--- config.mk ---
export PLATFORM = ihp-sg13g2
export DESIGN_NAME = prog_readback_ctrl
export DESIGN_NICKNAME = d
export VERILOG_FILES = /design/src/rtl/fpaa_prog_pkg.sv /design/src/rtl/scan_deser.sv /design/src/rtl/prog_readback_ctrl.sv
export SDC_FILE = /design/constraint.sdc
export NUM_CORES = 1
export LEC_CHECK = 0
export BUFFER_PORTS_ARGS = -buffer_cell sg13g2_buf_2
export CORE_MARGIN = 24
export CORE_UTILIZATION = 45
export CTS_CLUSTER_DIAMETER = 50
export CTS_CLUSTER_SIZE = 5
export DETAILED_ROUTE_END_ITERATION = 6
export HOLD_SLACK_MARGIN = 0.1
export PLACE_DENSITY = 0.64
export SLEW_MARGIN = 40
export SYNTH_ARGS = -nofsm -noshare
export SYNTH_HDL_FRONTEND = slang
export SYNTH_SLANG_ARGS = --single-unit
--- constraint.sdc ---
create_clock -name clk -period 1.6 [get_ports clk]
set_clock_uncertainty 0.15 [all_clocks]
set_input_delay 0.32 -clock clk [delete_from_list [all_inputs] [get_ports clk]]
set_output_delay 0.32 -clock clk [all_outputs]
set_load 0.01 [all_outputs]
--- src/rtl/fpaa_prog_pkg.sv ---
// Shared definitions for the FPAA island programming and readback blocks.
//   rb_state_e     : readback controller states
//   DefaultWordW   : default bits per switch-matrix location
//   DefaultSettle  : default select-to-shift settle cycles
//   addr_next_col / addr_next_row / addr_at_end : column-first address advance
package fpaa_prog_pkg;

    typedef enum logic [2:0] {
        StIdle,
        StSettle,
        StShift,
        StHold,
        StDrain
    } rb_state_e;

    localparam int unsigned DefaultWordW  = 8;
    localparam int unsigned DefaultSettle = 3;

    // Column-first walk: the column wraps to 0 and the row steps when the last column is passed.
    function automatic int unsigned addr_next_col(input int unsigned col, input int unsigned cols);
        return (col >= cols - 32'd1) ? 32'd0 : col + 32'd1;
    endfunction

    function automatic int unsigned addr_next_row(input int unsigned row, input int unsigned col,
                                                  input int unsigned cols);
        return (col >= cols - 32'd1) ? row + 32'd1 : row;
    endfunction

    // True when the location is the last one of the island, so advancing would leave the matrix.
    function automatic logic addr_at_end(input int unsigned row, input int unsigned col,
                                         input int unsigned rows, input int unsigned cols);
        return (row >= rows - 32'd1) && (col >= cols - 32'd1);
    endfunction

endpackage

--- src/rtl/scan_deser.sv ---
// Serial-to-parallel deserializer for the island scan-out path.
//   clk, reset  : rising-edge clock, synchronous active-high reset
//   shift_en    : shift one bit in this cycle (di sampled at the closing edge)
//   di          : serial data, MSB first
//   word_full   : this shift cycle delivers the last bit of a word
//   word        : registered word (complete after a word_full edge)
//   word_next   : word including the bit being shifted in this cycle
module scan_deser #(
    parameter int unsigned WORD_W = 8
) (
    input  logic              clk,
    input  logic              reset,
    input  logic              shift_en,
    input  logic              di,
    output logic              word_full,
    output logic [WORD_W-1:0] word,
    output logic [WORD_W-1:0] word_next
);

    localparam int unsigned BW = (WORD_W > 1) ? $clog2(WORD_W) : 1;

    logic [WORD_W-1:0] shreg_q;
    logic [BW-1:0]     cnt_q;

    assign word_next = {shreg_q[WORD_W-2:0], di};
    assign word_full = shift_en && (cnt_q == BW'(WORD_W - 1));
    assign word      = shreg_q;

    always_ff @(posedge clk) begin
        if (reset) begin
            shreg_q <= '0;
            cnt_q   <= '0;
        end else if (shift_en) begin
            shreg_q <= word_next;
            // Counter wraps at the word boundary so the next location starts clean.
            cnt_q   <= word_full ? '0 : cnt_q + BW'(1);
        end
    end

endmodule

--- src/rtl/prog_readback_ctrl.sv ---
// Configuration readback controller for one FPAA island.
// Walks switch-matrix locations column-first, selects each, deserializes its scan-out and
// delivers address-tagged words on a valid/ready stream with one word of output buffering.
//   start/start_row/start_col/word_count : readback request (ignored while busy)
//   busy, done, range_err                : operation status
//   scan_row/scan_col/scan_sel/scan_shift/scan_di : array readback path
//   rd_data/rd_row/rd_col/rd_valid/rd_ready       : output word stream
module prog_readback_ctrl
    import fpaa_prog_pkg::*;
#(
    parameter int unsigned ROWS   = 4,
    parameter int unsigned COLS   = 16,
    parameter int unsigned WORD_W = DefaultWordW,
    parameter int unsigned SETTLE = DefaultSettle,
    parameter int unsigned RW     = (ROWS > 1) ? $clog2(ROWS) : 1,
    parameter int unsigned CW     = (COLS > 1) ? $clog2(COLS) : 1
) (
    input  logic              clk,
    input  logic              reset,
    input  logic              start,
    input  logic [RW-1:0]     start_row,
    input  logic [CW-1:0]     start_col,
    input  logic [15:0]       word_count,
    output logic              busy,
    output logic              done,
    output logic              range_err,
    output logic [RW-1:0]     scan_row,
    output logic [CW-1:0]     scan_col,
    output logic              scan_sel,
    output logic              scan_shift,
    input  logic              scan_di,
    output logic [WORD_W-1:0] rd_data,
    output logic [RW-1:0]     rd_row,
    output logic [CW-1:0]     rd_col,
    output logic              rd_valid,
    input  logic              rd_ready
);

    localparam int unsigned SW = (SETTLE > 1) ? $clog2(SETTLE) : 1;

    rb_state_e         state_q, state_d;
    logic [SW-1:0]     settle_q, settle_d;
    logic [15:0]       count_q, count_d;
    logic [RW-1:0]     row_q, row_d;
    logic [CW-1:0]     col_q, col_d;
    logic [WORD_W-1:0] rd_data_q, rd_data_d;
    logic [RW-1:0]     rd_row_q, rd_row_d;
    logic [CW-1:0]     rd_col_q, rd_col_d;
    logic              rd_valid_q, rd_valid_d;
    logic              done_q, done_d;
    logic              range_err_q, range_err_d;

    logic              sel, shift, xfer, out_free, word_full;
    logic [WORD_W-1:0] word, word_next, xfer_word;

    scan_deser #(
        .WORD_W (WORD_W)
    ) u_deser (
        .clk       (clk),
        .reset     (reset),
        .shift_en  (shift),
        .di        (scan_di),
        .word_full (word_full),
        .word      (word),
        .word_next (word_next)
    );

    // Output register can take a word if empty or being emptied at this edge.
    assign out_free = !rd_valid_q || rd_ready;

    always_comb begin
        state_d     = state_q;
        settle_d    = settle_q;
        count_d     = count_q;
        row_d       = row_q;
        col_d       = col_q;
        rd_data_d   = rd_data_q;
        rd_row_d    = rd_row_q;
        rd_col_d    = rd_col_q;
        rd_valid_d  = rd_valid_q;
        done_d      = 1'b0;
        range_err_d = range_err_q;
        sel         = 1'b0;
        shift       = 1'b0;
        xfer        = 1'b0;
        xfer_word   = '0;

        if (rd_valid_q && rd_ready) rd_valid_d = 1'b0;

        case (state_q)
            StIdle: begin
                if (start) begin
                    range_err_d = 1'b0;
                    if (word_count == 16'd0) begin
                        done_d = 1'b1;
                    end else begin
                        count_d  = word_count;
                        row_d    = start_row;
                        col_d    = start_col;
                        settle_d = '0;
                        state_d  = StSettle;
                    end
                end
            end
            StSettle: begin
                sel = 1'b1;
                if (settle_q == SW'(SETTLE - 1)) state_d = StShift;
                else                             settle_d = settle_q + SW'(1);
            end
            StShift: begin
                sel   = 1'b1;
                shift = 1'b1;
                if (word_full) begin
                    // Last bit bypasses the shift register so the word lands without a bubble.
                    if (out_free) begin
                        xfer      = 1'b1;
                        xfer_word = word_next;
                    end else begin
                        state_d = StHold;
                    end
                end
            end
            StHold: begin
                sel = 1'b1;
                if (out_free) begin
                    xfer      = 1'b1;
                    xfer_word = word;
                end
            end
            StDrain: begin
                if (out_free) begin
                    done_d  = 1'b1;
                    state_d = StIdle;
                end
            end
            default: state_d = StIdle;
        endcase

        if (xfer) begin
            rd_valid_d = 1'b1;
            rd_data_d  = xfer_word;
            rd_row_d   = row_q;
            rd_col_d   = col_q;
            count_d    = count_q - 16'd1;
            if (count_q == 16'd1) begin
                state_d = StDrain;
            end else if (addr_at_end(32'(row_q), 32'(col_q), ROWS, COLS)) begin
                range_err_d = 1'b1;
                state_d     = StDrain;
            end else begin
                row_d    = RW'(addr_next_row(32'(row_q), 32'(col_q), COLS));
                col_d    = CW'(addr_next_col(32'(col_q), COLS));
                settle_d = '0;
                state_d  = StSettle;
            end
        end
    end

    always_ff @(posedge clk) begin
        if (reset) begin
            state_q     <= StIdle;
            settle_q    <= '0;
            count_q     <= '0;
            row_q       <= '0;
            col_q       <= '0;
            rd_data_q   <= '0;
            rd_row_q    <= '0;
            rd_col_q    <= '0;
            rd_valid_q  <= 1'b0;
            done_q      <= 1'b0;
            range_err_q <= 1'b0;
        end else begin
            state_q     <= state_d;
            settle_q    <= settle_d;
            count_q     <= count_d;
            row_q       <= row_d;
            col_q       <= col_d;
            rd_data_q   <= rd_data_d;
            rd_row_q    <= rd_row_d;
            rd_col_q    <= rd_col_d;
            rd_valid_q  <= rd_valid_d;
            done_q      <= done_d;
            range_err_q <= range_err_d;
        end
    end

    assign busy       = (state_q != StIdle);
    assign done       = done_q;
    assign range_err  = range_err_q;
    assign scan_row   = row_q;
    assign scan_col   = col_q;
    assign scan_sel   = sel;
    assign scan_shift = shift;
    assign rd_data    = rd_data_q;
    assign rd_row     = rd_row_q;
    assign rd_col     = rd_col_q;
    assign rd_valid   = rd_valid_q;

endmodule
# After elaboration in Yosys (flattened, before gate mapping)

Index checks and enable logic that the tools add are counted.

Multiply operators: 0
Multiplexer cells: 55
Reductions and logical operators: 14
Equal/unequal tests: 16
Magnitude comparators: 2
Div/mod/pow operators: 0
Add/subtract/negate cells: 5
Shifts and indexed selects: 0
Bitwise logic cells: 0

Operators with widths:

| cell                                                   | number |
|---|---|
| 2-to-1 mux 16 bit                                      | 4 |
| 2-to-1 mux 3 bit                                       | 10 |
| 2-to-1 mux 4 bit                                       | 7 |
| 2-to-1 mux 2 bit                                       | 13 |
| 2-to-1 mux 8 bit                                       | 3 |
| equality test 16 x 1 -> 1 bit (second input constant)  | 1 |
| zero test 16 bit                                       | 1 |
| one-hot mux 8 bit (2 select lines)                     | 1 |
| subtractor 16 x 1 -> 16 bit (second input constant)    | 1 |
| inequality test 3 bit (second input constant)          | 5 |
| one-hot mux 3 bit (5 select lines)                     | 1 |
| 2-to-1 mux 1 bit                                       | 13 |
| AND reduction 7 bit                                    | 1 |
| equality test 3 x 2 -> 1 bit (second input constant)   | 2 |
| equality test 3 bit (second input constant)            | 2 |
| nonzero test 2 bit                                     | 3 |
| adder 2 x 1 -> 2 bit (second input constant)           | 2 |
| adder 4 x 1 -> 4 bit (second input constant)           | 1 |
| >= comparator 4 bit (second input constant)            | 1 |
| inequality test 2 bit (second input constant)          | 2 |
| inequality test 4 x 1 -> 1 bit (second input constant) | 1 |
| one-hot mux 1 bit (2 select lines)                     | 2 |
| one-hot mux 2 bit (2 select lines)                     | 1 |
| adder 3 x 1 -> 3 bit (second input constant)           | 1 |
| 11 further kinds                                       | 13 |

Bits in read-only memories: 0
RAM bits: 0
Input port bits: 27
Latch bits: 0
Register bits after elaboration: 55
Memories: 0
Output and inout bits: 26
Word-level logic and storage cells: 105

# Depth between registers and ports, before layout

Gate-level depths: netlist of run 1.

Word-level depth: 7
Mapped depth: 9
Gate-level depth less buffers: 6

# Cells and area by module

Synthesis of run 1 repeated with hierarchy kept, for this count alone.

Cells, all modules: 354
Area total of the unflattened synthesis: 5743.7 um^2

By module, submodules not included:

| module             | cells an instance | seq. area each (um^2) | times used | area each (um^2) |
|---|---|---|---|---|
| prog_readback_ctrl | 297               | 2155.5                | 1          | 4787.5 |
| scan_deser         | 57                | 538.9                 | 1          | 956.2 |

# Worst setup path before layout of run 1

OpenSTA, ideal clock, no wires.

Path type: input-to-reg
Start point: input port word_count[7]
End point: register count_q[12]
Data required time: 1317 ps
Path buffers: 1
Arrival: 1194 ps
Stages: 7
Slack: 124 ps
Library setup time: 133 ps
Path through: nor4_1 -> nand4_1 -> and2_1 -> buf_4 -> nor2_1 -> or3_1 -> a221oi_1

Cells in the longest elaborated chain, start to end: 3

Ends and longest elaborated chain:

| what                            | RTL line                  | text |
|---|---|---|
| start: declaration              | prog_readback_ctrl.sv:23  | `input logic [15:0] word_count,` |
| zero test 16 bit                | prog_readback_ctrl.sv:94  | `if (word_count == 16'd0) begin` |
| inequality test 2 bit (no line) | n/a                       |  |
| AND reduction 3 bit (no line)   | n/a                       |  |
| end signal: assignment          | prog_readback_ctrl.sv:175 | `count_q <= count_d;` |
| end: declaration                | prog_readback_ctrl.sv:43  | `logic [15:0] count_q, count_d;` |

Every way passes these cells.
A chain may end at the register's enable or synchronous reset.

# Worst setup path after layout of run 1

Start point: register u_deser.cnt_q[0]
End point: register count_q[12]

Cells in the longest elaborated chain, start to end: 6
Elaborated cells on any way between the ends: 9

Ends and longest elaborated chain:

| what                                                                  | RTL line                  | text |
|---|---|---|
| start: declaration                                                    | scan_deser.sv:23          | `logic [BW-1:0] cnt_q;` |
| start signal: assignment                                              | scan_deser.sv:36          | `cnt_q <= word_full ? '0 : cnt_q + BW'(1);` |
| equality test 3 bit (*)                                               | scan_deser.sv:26          | `assign word_full = shift_en && (cnt_q == BW'(WORD_W - 1));` |
| logical AND 1 bit (*)                                                 | scan_deser.sv:26          |  |
| 2-to-1 mux 1 bit (*)                                                  | prog_readback_ctrl.sv:113 | `if (word_full) begin` |
| one-hot mux 1 bit (2 select lines) (*)                                | prog_readback_ctrl.sv:90  | `case (state_q)` |
| inequality test 2 bit (no line) or nonzero test 2 bit (tied branches) | n/a                       |  |
| AND reduction 3 bit (no line)                                         | n/a                       |  |

Mark *: on every way between the ends. The rest lies on a longest branch, timed or not.

==> impl_results.md, run 1 <==
- Status: finished, final reports clean
- R2R depth: 7
- First-pass DRT Iterations: 4
- Slowest CP cell: dfrbpq_1
- Post-synth top area share: 0.5024
- Lkg Pwr: 327.0 nW
- Tot GR Track Use: 0.06591
- Hold wc startpoint: word_count[5]
- Combinational power share: 0.111
- Total vias in the final route: 2827
- DIE WIDTH: 157.2 µm
- Rel. slew slack: 0.8926
- Initial Util: 0.4651
- Sw Pwr: 503.3 µW
- Area Growth Syn to Fin: 24.46%
- RSZ-0062 raised after global routing: false
- Largest family of logic cells by synthesized area: simple AND/OR/NAND/NOR gates
- HP Class: input pin to flip-flop
- Pre-CTS setup slack: -0.05748 ns
- Share of cells above drive strength 1: 0.1603
- R2r startpoint: u_deser.cnt_q[0]
- Worst VDD drop: 4040 µV
- Cts bufs inserted: 9
- Worst setup margin: 0.1178 ns
- Crit path DAT: 1.44 ns
- Root buffer cell: buf_4
- Total gr overflow: 0
- Worst Path Class, Setup: flip-flop to flip-flop
- Clk buf depth: 2
- Crit path largest cell delay: 0.22 ns
- XOR/XNOR share of the synthesized area: 0.01353
- Crit-path most repeated cell: a221oi_1
- Crit-path max FO: 6
- Setup-failing EPs final: 0
- Clk pwr share: 0.182
- Yosys warnings: 1
- Crit-path cells: nand3_1 > a221oi_1 > buf_2 > buf_1 > nor2_1 > or3_1 > a221oi_1
- Seq pwr share: 0.707
- Remaining DRCs: 0
- First-pass GRT wire length: 18400 µm
- Well Taps: 0
- CP Capture Type: flip-flop
- Proportion of synthesized area in mux cells: 0.003383
- Pins Over Slew Limit: 0
- Iteration-0 DRC Markers: 184
- Synth unique cells: 32
- PD cells: 415.0 nW/µm²
- Via density per instance: 5.665
- Sequential area share after synthesis: 0.5024
- Post-Syn Instances: 347
- Cell with the most instances after synthesis: dfrbpq_1
- Top cell type by total area after synthesis: dfrbpq_1
- Internal cell power: 2.267 mW
- DRT antenna net count: 0
- I/O Buffers: 52
- Hold path cells: 3
- FP Rows: 28
- Post-layout minimum cycle time: 1.482 ns
- Chip height: 157.2 µm
- Max-fanout violation count: 0
- Fillers: 656
- Worst R2R End: count_q[12]
- Compound-gate portion of the synthesized area: 0.1802
- Switching share of power: 0.1817
- Hold violation count in the final report: 0
- Largest cells by area after synthesis: dfrbpq_1, a21oi_1, nand2_1
- Diodes inserted: 0
- Worst-skew pair later-pin latency: 0.24 ns
- Reg clk slew, reported paths: 0.06 ns
- Yosys reg bits: 55
- CP Launch Type: flip-flop
- WL per Instance: 22.67 µm
- Die ar.: 24700 µm²
- Tcrit/Tclk final: 0.9264
- Htree depth: 3
- Area of the multi-input gates: 2435 µm²
- Cell Area, Synth: 5363 µm²
- Core ar.: 11530 µm²
- Post-Syn Area per Cell: 15.46 µm²
- WP data required: 1.55 ns
- Initial antenna violation count: 0
- Final core utilization: 0.5788
- MaxCap Viol Count: 0
- Register area: 2694 µm²
- Routed wire length: 11310 µm
- Simple-Gate Fraction of Synth Area: 0.2568
- CTS tree: done
- # clock sinks: 55
- Worst slew pin tran: 0.2693 ns
- DP Wirelength: 9053 µm
- GP Congestion: 0.4680
- Top cells by count, synth: dfrbpq_1, nand2_1, a21oi_1
- Hold endpoint: count_q[5]
- Primary FF master, synth: dfrbpq_1
- Vias in the first global route: 2920
- F_max: 674.7 MHz
- Ports: 53
- Largest net degree at the start of global routing: 9
- R2r setup slk: 0.12 ns
- Final nets: 527
stage by stage:
stage | cells | power (mW) | instance area (µm²) | hold slack [ns] | TNS [ns]
3_3_place_gp | 482 | 2.281 | 6459 | 0.1284 | -1.218
4_1_cts | 493 | 2.787 | 6612 | 0.1043 | 0
5_1_grt | 499 | 2.884 | 6675 | 0.1053 | 0
6_report | 499 | 2.770 | 6675 | 0.1167 | 0
2_1_floorplan | 401 | 2.166 | 5755 | 0.1275 | 0
3_5_place_dp | 482 | 2.285 | 6459 | 0.1289 | -0.4485
power by group through the flow:
stage               clock network [mW]  logic (mW)  registers, mW
finish                           0.505       0.306           1.96
global route                     0.576       0.345           1.96
CTS                              0.527       0.302           1.96
detailed placement                   0       0.299           1.99
global placement                     0       0.295           1.99
floorplan                            0       0.184           1.98
worst max path at each step:
stage                           startpoint     endpoint  slack (ns)  cells past startpoint
after CTS                       count_q[4]  scan_col[2]         0.1                      7
after global placement       word_count[9]  count_q[12]       -0.08                      8
after floorplan              word_count[7]  count_q[12]        0.12                      7
after global routing      u_deser.cnt_q[0]   count_q[5]        0.01                      7
final                     u_deser.cnt_q[0]  count_q[12]        0.12                      7
after detailed placement     word_count[9]   state_q[0]       -0.06                      8
layout make-up:
cell class / instances / share of cell area
Tie cell: 55 / 0.05980
Multi-Input combinational cell: 259 / 0.3648
Inverter: 15 / 0.01223
Clock buffer: 9 / 0.01957
Sequential cell: 55 / 0.4036
Clock inverter: 1 / 0.0008154
Timing Repair Buffer: 105 / 0.1392
cell usage in the layout (no fill, tap or decap), drive strengths merged, types with 2 or more instances in the layout:
cell	instances
nand3b	3
a221oi	6
inv	16
nand3	12
a22oi	21
nor2b	7
xnor2	3
buf	112
o21ai	16
nor4	13
or2	4
nor3	10
dfrbpq	55
nand2b	10
tiehi	55
or3	4
and2	14
a21oi	51
nand2	54
dlygate4sd3	2
nor2	22
xor2	2
a21o	3
metal layers:
| layer | wire (µm) | track usage |
|---|---|---|
| Metal5 | 0 | 0 |
| Metal4 | 280 | 0 |
| Metal3 | 4912 | 0.1020 |
| Metal2 | 6119 | 0.1693 |
cells by family (layout without fill, tap and decap cells):
logic type | count (synthesis) | in the layout
xor+xnor | 5 | 5
compound gates | 97 | 97
simple gates | 156 | 156
flops | 55 | 55
other cells | 1 | 55
mux | 1 | 1
buf+inv | 32 | 130
worst max-delay path, delay by kind of cell, from the launching register on:
kind                   cells  cell delay [ns]
buffers and inverters      2             0.28
DFF                        1             0.22
and+or+nand+nor            3             0.39
AOI/OAI and AO/OA          2             0.30
flip-flops by register name, indices dropped and copies added (netlist names):
signal and cells:
rd_col 4, scan_col 4, range_err 1, rd_valid 1, rd_row 2, u_deser.word 8, done 1, settle_q 2
state_q 3, count_q 16, u_deser.cnt_q 3, scan_row 2, rd_data 8
timing repair:
action                     CTS  global route
gates resized for setup      0             0
setup buffers                0             5
hold buffers                 1             1
setup endpoints to repair    0             7
hold endpoints to repair     1             1
No activity file was read; power rests on OpenSTA's default activity.
==> run 2, diff against run 1 <==
BUFFER_PORTS_ARGS = not set   (was -buffer_cell sg13g2_buf_2)
DONT_BUFFER_PORTS = 1   (was not set)
PLACE_DENSITY = 0.59   (was 0.64)
==> impl_results.md, run 2 (synthesized netlist as in run 1, its figures left out) <==
- Status: finished with violations (was finished, final reports clean)
- Failing checks: fanout limit
- Final nets: 489 (was 527)
- MaxCap Viol Count: 0 (unchanged)
- DP Wirelength: 8093 µm (was 9053 µm)
- CTS tree: done (unchanged)
- HP Class: input pin to flip-flop (unchanged)
- Initial Util: 0.4651 (unchanged)
- Worst setup margin: 0.09777 ns (was 0.1178 ns)
- # clock sinks: 55 (unchanged)
- Cts bufs inserted: 9 (unchanged)
- Worst-skew pair later-pin latency: 0.23 ns (was 0.24 ns)
- First-pass GRT wire length: 17130 µm (was 18400 µm)
- Pins Over Slew Limit: 0 (unchanged)
- Area of the multi-input gates: 2462 µm² (was 2435 µm²)
- CP Launch Type: flip-flop (unchanged)
- Hold violation count in the final report: 0 (unchanged)
- Crit-path max FO: 4 (was 6)
- Metal2 wire length: 5736 µm (was 6119 µm)
- Worst VDD drop: 9387 µV (was 4040 µV)
- Well Taps: 0 (unchanged)
- I/O Buffers: 0 (was 52)
- R2r setup slk: 0.1 ns (was 0.12 ns)
- Commonest non-fill, non-tap cell in the layout: tiehi (was buf_2)
- WP data required: 1.56 ns (was 1.55 ns)
- Largest net degree at the start of global routing: 55 (was 9)
- Clk buf depth: 2 (unchanged)
- Final Non-Filler Cells: 461 (was 499)
- Ports: 53 (unchanged)
- GP Congestion: 0.4952 (was 0.4680)
- Total gr overflow: 0 (unchanged)
- Via density per instance: 5.796 (was 5.665)
- F_max: 665.7 MHz (was 674.7 MHz)
- Routed wire length: 11200 µm (was 11310 µm)
- Fillers: 632 (was 656)
- DIE WIDTH: 157.2 µm (unchanged)
- Metal3 Wirelength: 5144 µm (was 4912 µm)
- Placed insts: 416 (was 482)
- Area Growth Syn to Fin: 23.00% (was 24.46%)
- First-pass DRT Iterations: 4 (unchanged)
- Tcrit/Tclk final: 0.9389 (was 0.9264)
- Max-fanout violation count: 1 (was 0)
- Rel. slew slack: 0.8901 (was 0.8926)
- Largest reg by FF count: count_q (unchanged)
- Die ar.: 24700 µm² (unchanged)
- DRT antenna net count: 0 (unchanged)
- Commonest cells after routing, fill and taps aside: tiehi, nand2_1, dfrbpq_1 (was buf_2, dfrbpq_1, tiehi)
- CP Capture Type: flip-flop (unchanged)
- Max FFs per register: 16 (unchanged)
- Pre-CTS setup slack: -0.001102 ns (was -0.05748 ns)
- TNS Setup: 0 ns (unchanged)
- Lkg Pwr: 337.8 nW (was 327.0 nW)
- Root buffer cell: buf_4 (unchanged)
- Reg clk slew, reported paths: 0.05 ns (was 0.06 ns)
- WL per Instance: 24.28 µm (was 22.67 µm)
- Htree depth: 3 (unchanged)
- Setup-failing EPs final: 0 (unchanged)
- Max layer used: Metal4 (unchanged)
- Finished Cell Area: 6597 µm² (was 6675 µm²)
- Chip height: 157.2 µm (unchanged)
- Core ar.: 11530 µm² (unchanged)
- Crit path DAT: 1.46 ns (was 1.44 ns)
- Vias in the first global route: 2662 (was 2920)
- PD cells: 419.4 nW/µm² (was 415.0 nW/µm²)
- Worst Path Class, Setup: flip-flop to flip-flop (unchanged)
- Share of cells above drive strength 1: 0.06074 (was 0.1603)
- Diodes inserted: 0 (unchanged)
- Routed wl Metal4: 315 µm (was 280 µm)
- Remaining DRCs: 0 (unchanged)
- Iteration-0 DRC Markers: 116 (was 184)
- FP Rows: 28 (unchanged)
- Total vias in the final route: 2672 (was 2827)
- Register area: 2698 µm² (was 2694 µm²)
- Post-layout minimum cycle time: 1.502 ns (was 1.482 ns)
- Initial antenna violation count: 0 (unchanged)
- Tot Pwr: 2.767 mW (was 2.770 mW)
- Post-place instance area: 5864 µm² (was 6459 µm²)
- Worst slew pin tran: 0.2755 ns (was 0.2693 ns)
- Tot GR Track Use: 0.06174 (was 0.06591)
[run 2: cell types whose count changed in the layout (fill, tap and decap cells not counted), sizes merged]
| cell | change |
|---|---|
| dlygate4sd3 | +27 |
| buf | -65 |
[run 2: final timing paths]
kind              cells after the start              end            start
setup / recovery                      6       state_q[0]      count_q[13]
hold / removal                        3      scan_col[1]            reset
setup reg to reg                      6       state_q[0]      count_q[13]
hold reg to reg                       2  u_deser.word[7]  u_deser.word[7]
[run 2: area by class of cell]
class                      instances  area share
clock buffer                       9     0.01980
clock inverter                     1   0.0008251
inverter                          15     0.01265
multi-input combinational        259      0.3732
sequential                        55      0.4090
tie                               55     0.06051
timing repair buffer              67      0.1240
[run 2: critical path: stages (launching register included)]
cell      delay [ns]
dfrbpq_1        0.22
nor3_1          0.19
and4_1          0.24
a221oi_1        0.15
and2_1          0.13
nor4_1          0.19
a221oi_1        0.10
[run 2: per-stage QoR]
stage | util | hold slack, ns
finish | 0.5721 | 0.1303
global route | 0.5721 | 0.1276
CTS | 0.5373 | -0.01445
detailed placement | 0.5085 | 0.1407
global placement | 0.5085 | 0.1419
floorplan | - | 0.1275
[run 2: report_power, final]
part           internal [mW]  total [mW]  switching [mW]
logic                  0.140       0.301           0.161
clock network          0.210       0.500           0.290
registers               1.92        1.97          0.0420
[run 2: repair_timing]
action | CTS | global route
endpoints found under the hold margin | 53 | 43
setup endpoints to repair | 0 | 19
hold buffers | 12 | 18
setup buffers | 0 | 5
resized for setup | 0 | 8
[run 2: metal layers]
| layer | vias to the layer above | global-route usage |
|---|---|---|
| Metal1 | 1440 | - |
| Metal2 | 1171 | 0.1547 |
| Metal3 | 61 | 0.09853 |
| Metal4 | 0 | 0 |
| Metal5 | - | 0 |
==> run 3, diff against run 2 <==
SYNTH_HIERARCHICAL = 1   (was not set)
==> impl_results.md, run 3 <==
- Metal2 wire length: 6609 µm (was 5736 µm)
- Total vias in the final route: 2693 (was 2672)
- Clk buf depth: 2 (unchanged)
- Worst Path Class, Setup: flip-flop to flip-flop (unchanged)
- Worst VDD drop: 4605 µV (was 9387 µV)
- Failing checks: hold timing, setup timing (was fanout limit)
- Crit-path cells: nor2b_2 > nor2b_2 > nand3_1 > nor2_1 > or2_1 > nand4_1 > buf_4 > nor4_2 > and2_1 > nor3_2 (was nor3_1 > and4_1 > a221oi_1 > and2_1 > nor4_1 > a221oi_1)
- Tcrit/Tclk final: 1.033 (was 0.9389)
- Remaining DRCs: 0 (unchanged)
- Cts bufs inserted: 9 (unchanged)
- Ports: 53 (unchanged)
- # clock sinks: 55 (unchanged)
- Largest family of logic cells by synthesized area: simple AND/OR/NAND/NOR gates (unchanged)
- Slowest CP cell: dfrbpq_2 (was and4_1)
- Hold violation count in the final report: 33 (was 0)
- Crit path DAT: 1.64 ns (was 1.46 ns)
- Largest net degree at the start of global routing: 49 (was 55)
- TNS Setup: -0.3560 ns (was 0 ns)
- Primary FF master, synth: dfrbpq_1 (unchanged)
- Die ar.: 25920 µm² (was 24700 µm²)
- PD cells: 399.7 nW/µm² (was 419.4 nW/µm²)
- Lkg Pwr: 370.8 nW (was 337.8 nW)
- Hold WS: -0.01990 ns (was 0.1303 ns)
- Diodes inserted: 0 (unchanged)
- Total gr overflow: 0 (unchanged)
- Crit-path most repeated cell: nor2b_2 (was a221oi_1)
- Fillers: 723 (was 632)
- Post-place instance area: 6142 µm² (was 5864 µm²)
- First-pass DRT Iterations: 5 (was 4)
- Iteration-0 DRC Markers: 129 (was 116)
- Well Taps: 0 (unchanged)
- First-pass GRT wire length: 18130 µm (was 17130 µm)
- Commonest non-fill, non-tap cell in the layout: tiehi (unchanged)
- CTS tree: done (unchanged)
- Largest cells by area after synthesis: dfrbpq_1, a21oi_1, nand2_1 (unchanged)
- Initial antenna violation count: 0 (unchanged)
- Proportion of synthesized area in mux cells: 0.003159 (was 0.003383)
- Vias in the first global route: 2741 (was 2662)
- Area Growth Syn to Fin: 18.89% (was 23.00%)
- XOR/XNOR share of the synthesized area: 0.01769 (was 0.01353)
- Sequential area share after synthesis: 0.4691 (was 0.5024)
- Core ar.: 12370 µm² (was 11530 µm²)
- Max FFs per register: 16 (unchanged)
- Worst slew pin tran: 0.2735 ns (was 0.2755 ns)
- Top cell type by total area after synthesis: dfrbpq_1 (unchanged)
- DRT antenna net count: 0 (unchanged)
- Root buffer cell: buf_4 (unchanged)
- Status: finished with violations (unchanged)
- WP data required: 1.59 ns (was 1.56 ns)
- Simple-Gate Fraction of Synth Area: 0.2679 (was 0.2568)
- WL per Instance: 25.26 µm (was 24.28 µm)
- Crit path largest cell delay: 0.19 ns (was 0.24 ns)
- Finished Cell Area: 6829 µm² (was 6597 µm²)
- Cell Area, Synth: 5744 µm² (was 5363 µm²)
- DIE WIDTH: 161.0 µm (was 157.2 µm)
- Yosys reg bits: 55 (unchanged)
- Final Non-Filler Cells: 460 (was 461)
- Cell with the most instances after synthesis: dfrbpq_1 (unchanged)
- Final nets: 482 (was 489)
- MaxCap Viol Count: 0 (unchanged)
- Initial Util: 0.4646 (was 0.4651)
- Compound-gate portion of the synthesized area: 0.1660 (was 0.1802)
- Pins Over Slew Limit: 0 (unchanged)
- F_max: 605.3 MHz (was 665.7 MHz)
- Share of cells above drive strength 1: 0.1609 (was 0.06074)
- Tot Pwr: 2.730 mW (was 2.767 mW)
- Worst setup margin: -0.05205 ns (was 0.09777 ns)
- Post-layout minimum cycle time: 1.652 ns (was 1.502 ns)
- Post-synth top area share: 0.4691 (was 0.5024)
- Routed wire length: 11620 µm (was 11200 µm)
- Largest reg by FF count: count_q (unchanged)
- Worst-skew pair later-pin latency: 0.24 ns (was 0.23 ns)
- Reg clk slew, reported paths: 0.06 ns (was 0.05 ns)
- RSZ-0062 raised after global routing: true
- Max-fanout violation count: 0 (was 1)
- Via density per instance: 5.854 (was 5.796)
- Rel. slew slack: 0.8909 (was 0.8901)
- Crit-path max FO: 8 (was 4)
- Routed wl Metal4: 77 µm (was 315 µm)
- CP Capture Type: flip-flop (unchanged)
- FP Rows: 29 (was 28)
- CP Launch Type: flip-flop (unchanged)
- Post-Syn Area per Cell: 16.23 µm² (was 15.46 µm²)
- Yosys warnings: 4 (was 1)
- GP Congestion: 0.5085 (was 0.4952)
- Placed insts: 416 (unchanged)
- I/O Buffers: 0 (unchanged)
- Commonest cells after routing, fill and taps aside: tiehi, dfrbpq_1, a21oi_1 (was tiehi, nand2_1, dfrbpq_1)
- Tot GR Track Use: 0.06133 (was 0.06174)
- Htree depth: 3 (unchanged)
- Setup-failing EPs final: 11 (was 0)
- DP Wirelength: 8827 µm (was 8093 µm)
- Top cells by count, synth: dfrbpq_1, a21oi_1, nand2_1 (was dfrbpq_1, nand2_1, a21oi_1)
- HP Class: input pin to flip-flop (unchanged)
- Post-Syn Instances: 354 (was 347)
- Metal3 Wirelength: 4931 µm (was 5144 µm)
- Chip height: 161.0 µm (was 157.2 µm)
- Synth unique cells: 36 (was 32)
==> run 3: path summary, 6_finish.rpt <==
| path | cells past startpoint | slack [ns] | end | start |
|---|---|---|---|---|
| setup / recovery | 10 | -0.05 | count_q[9] | state_q[1] |
| hold / removal | 1 | -0.02 | count_q[10] | reset |
| setup reg to reg | 10 | -0.05 | count_q[9] | state_q[1] |
| hold reg to reg | 2 | 0.17 | count_q[10] | count_q[10] |
==> run 3: cells by family (layout without fill, tap and decap cells) <==
| kind of cell | count (synthesis) | after routing |
|---|---|---|
| AO/OA/AOI/OAI | 94 | 94 |
| XOR/XNOR | 7 | 7 |
| buffers and inverters | 40 | 93 |
| flip-flops | 55 | 55 |
| multiplexers | 1 | 1 |
| other | 2 | 55 |
| AND/OR/NAND/NOR | 155 | 155 |
==> run 3: worst max-delay path, delay by kind of cell (launching register included) <==
| kind | cells | cell delay, ns |
|---|---|---|
| buffers and inverters | 1 | 0.16 |
| flip-flops | 1 | 0.19 |
| AND/OR/NAND/NOR | 9 | 1.03 |
==> run 3: cell type report <==
type                       count  area, µm²  area share
multi-input combinational    257       2703      0.3959
sequential                    55       2696      0.3948
timing repair buffer          67      796.5      0.1166
tie                           55      399.2     0.05845
clock buffer                  15      174.2     0.02550
inverter                      10      54.43    0.007970
clock inverter                 1      5.443   0.0007970
==> run 3: where the power goes <==
part | internal, mW | switching [mW]
clock network | 0.251 | 0.303
registers | 1.91 | 0.0321
logic | 0.102 | 0.133
==> run 3: per-stage QoR <==
step	worst slack, ns	util
after global routing	-0.1866	0.5523
after CTS	-0.03013	0.5340
after global placement	0.01745	0.4967
after floorplan	-0.2251	-
final	-0.05205	0.5523
after detailed placement	-0.04861	0.4967
==> run 3: what timing repair did <==
item,in CTS,in global routing
setup buffers,7,10
setup endpoints to repair,14,42
resized for setup,3,30
endpoints found under the hold margin,48,38
hold buffers,13,1
pin swaps,7,22
==> run 3: per-layer routing <==
layer,vias up,global-route usage,share of wire
Metal3,20,0.09148,0.42
Metal5,-,0,0
Metal1,1442,-,-
Metal2,1231,0.1619,0.57
Metal4,0,0,0.0066
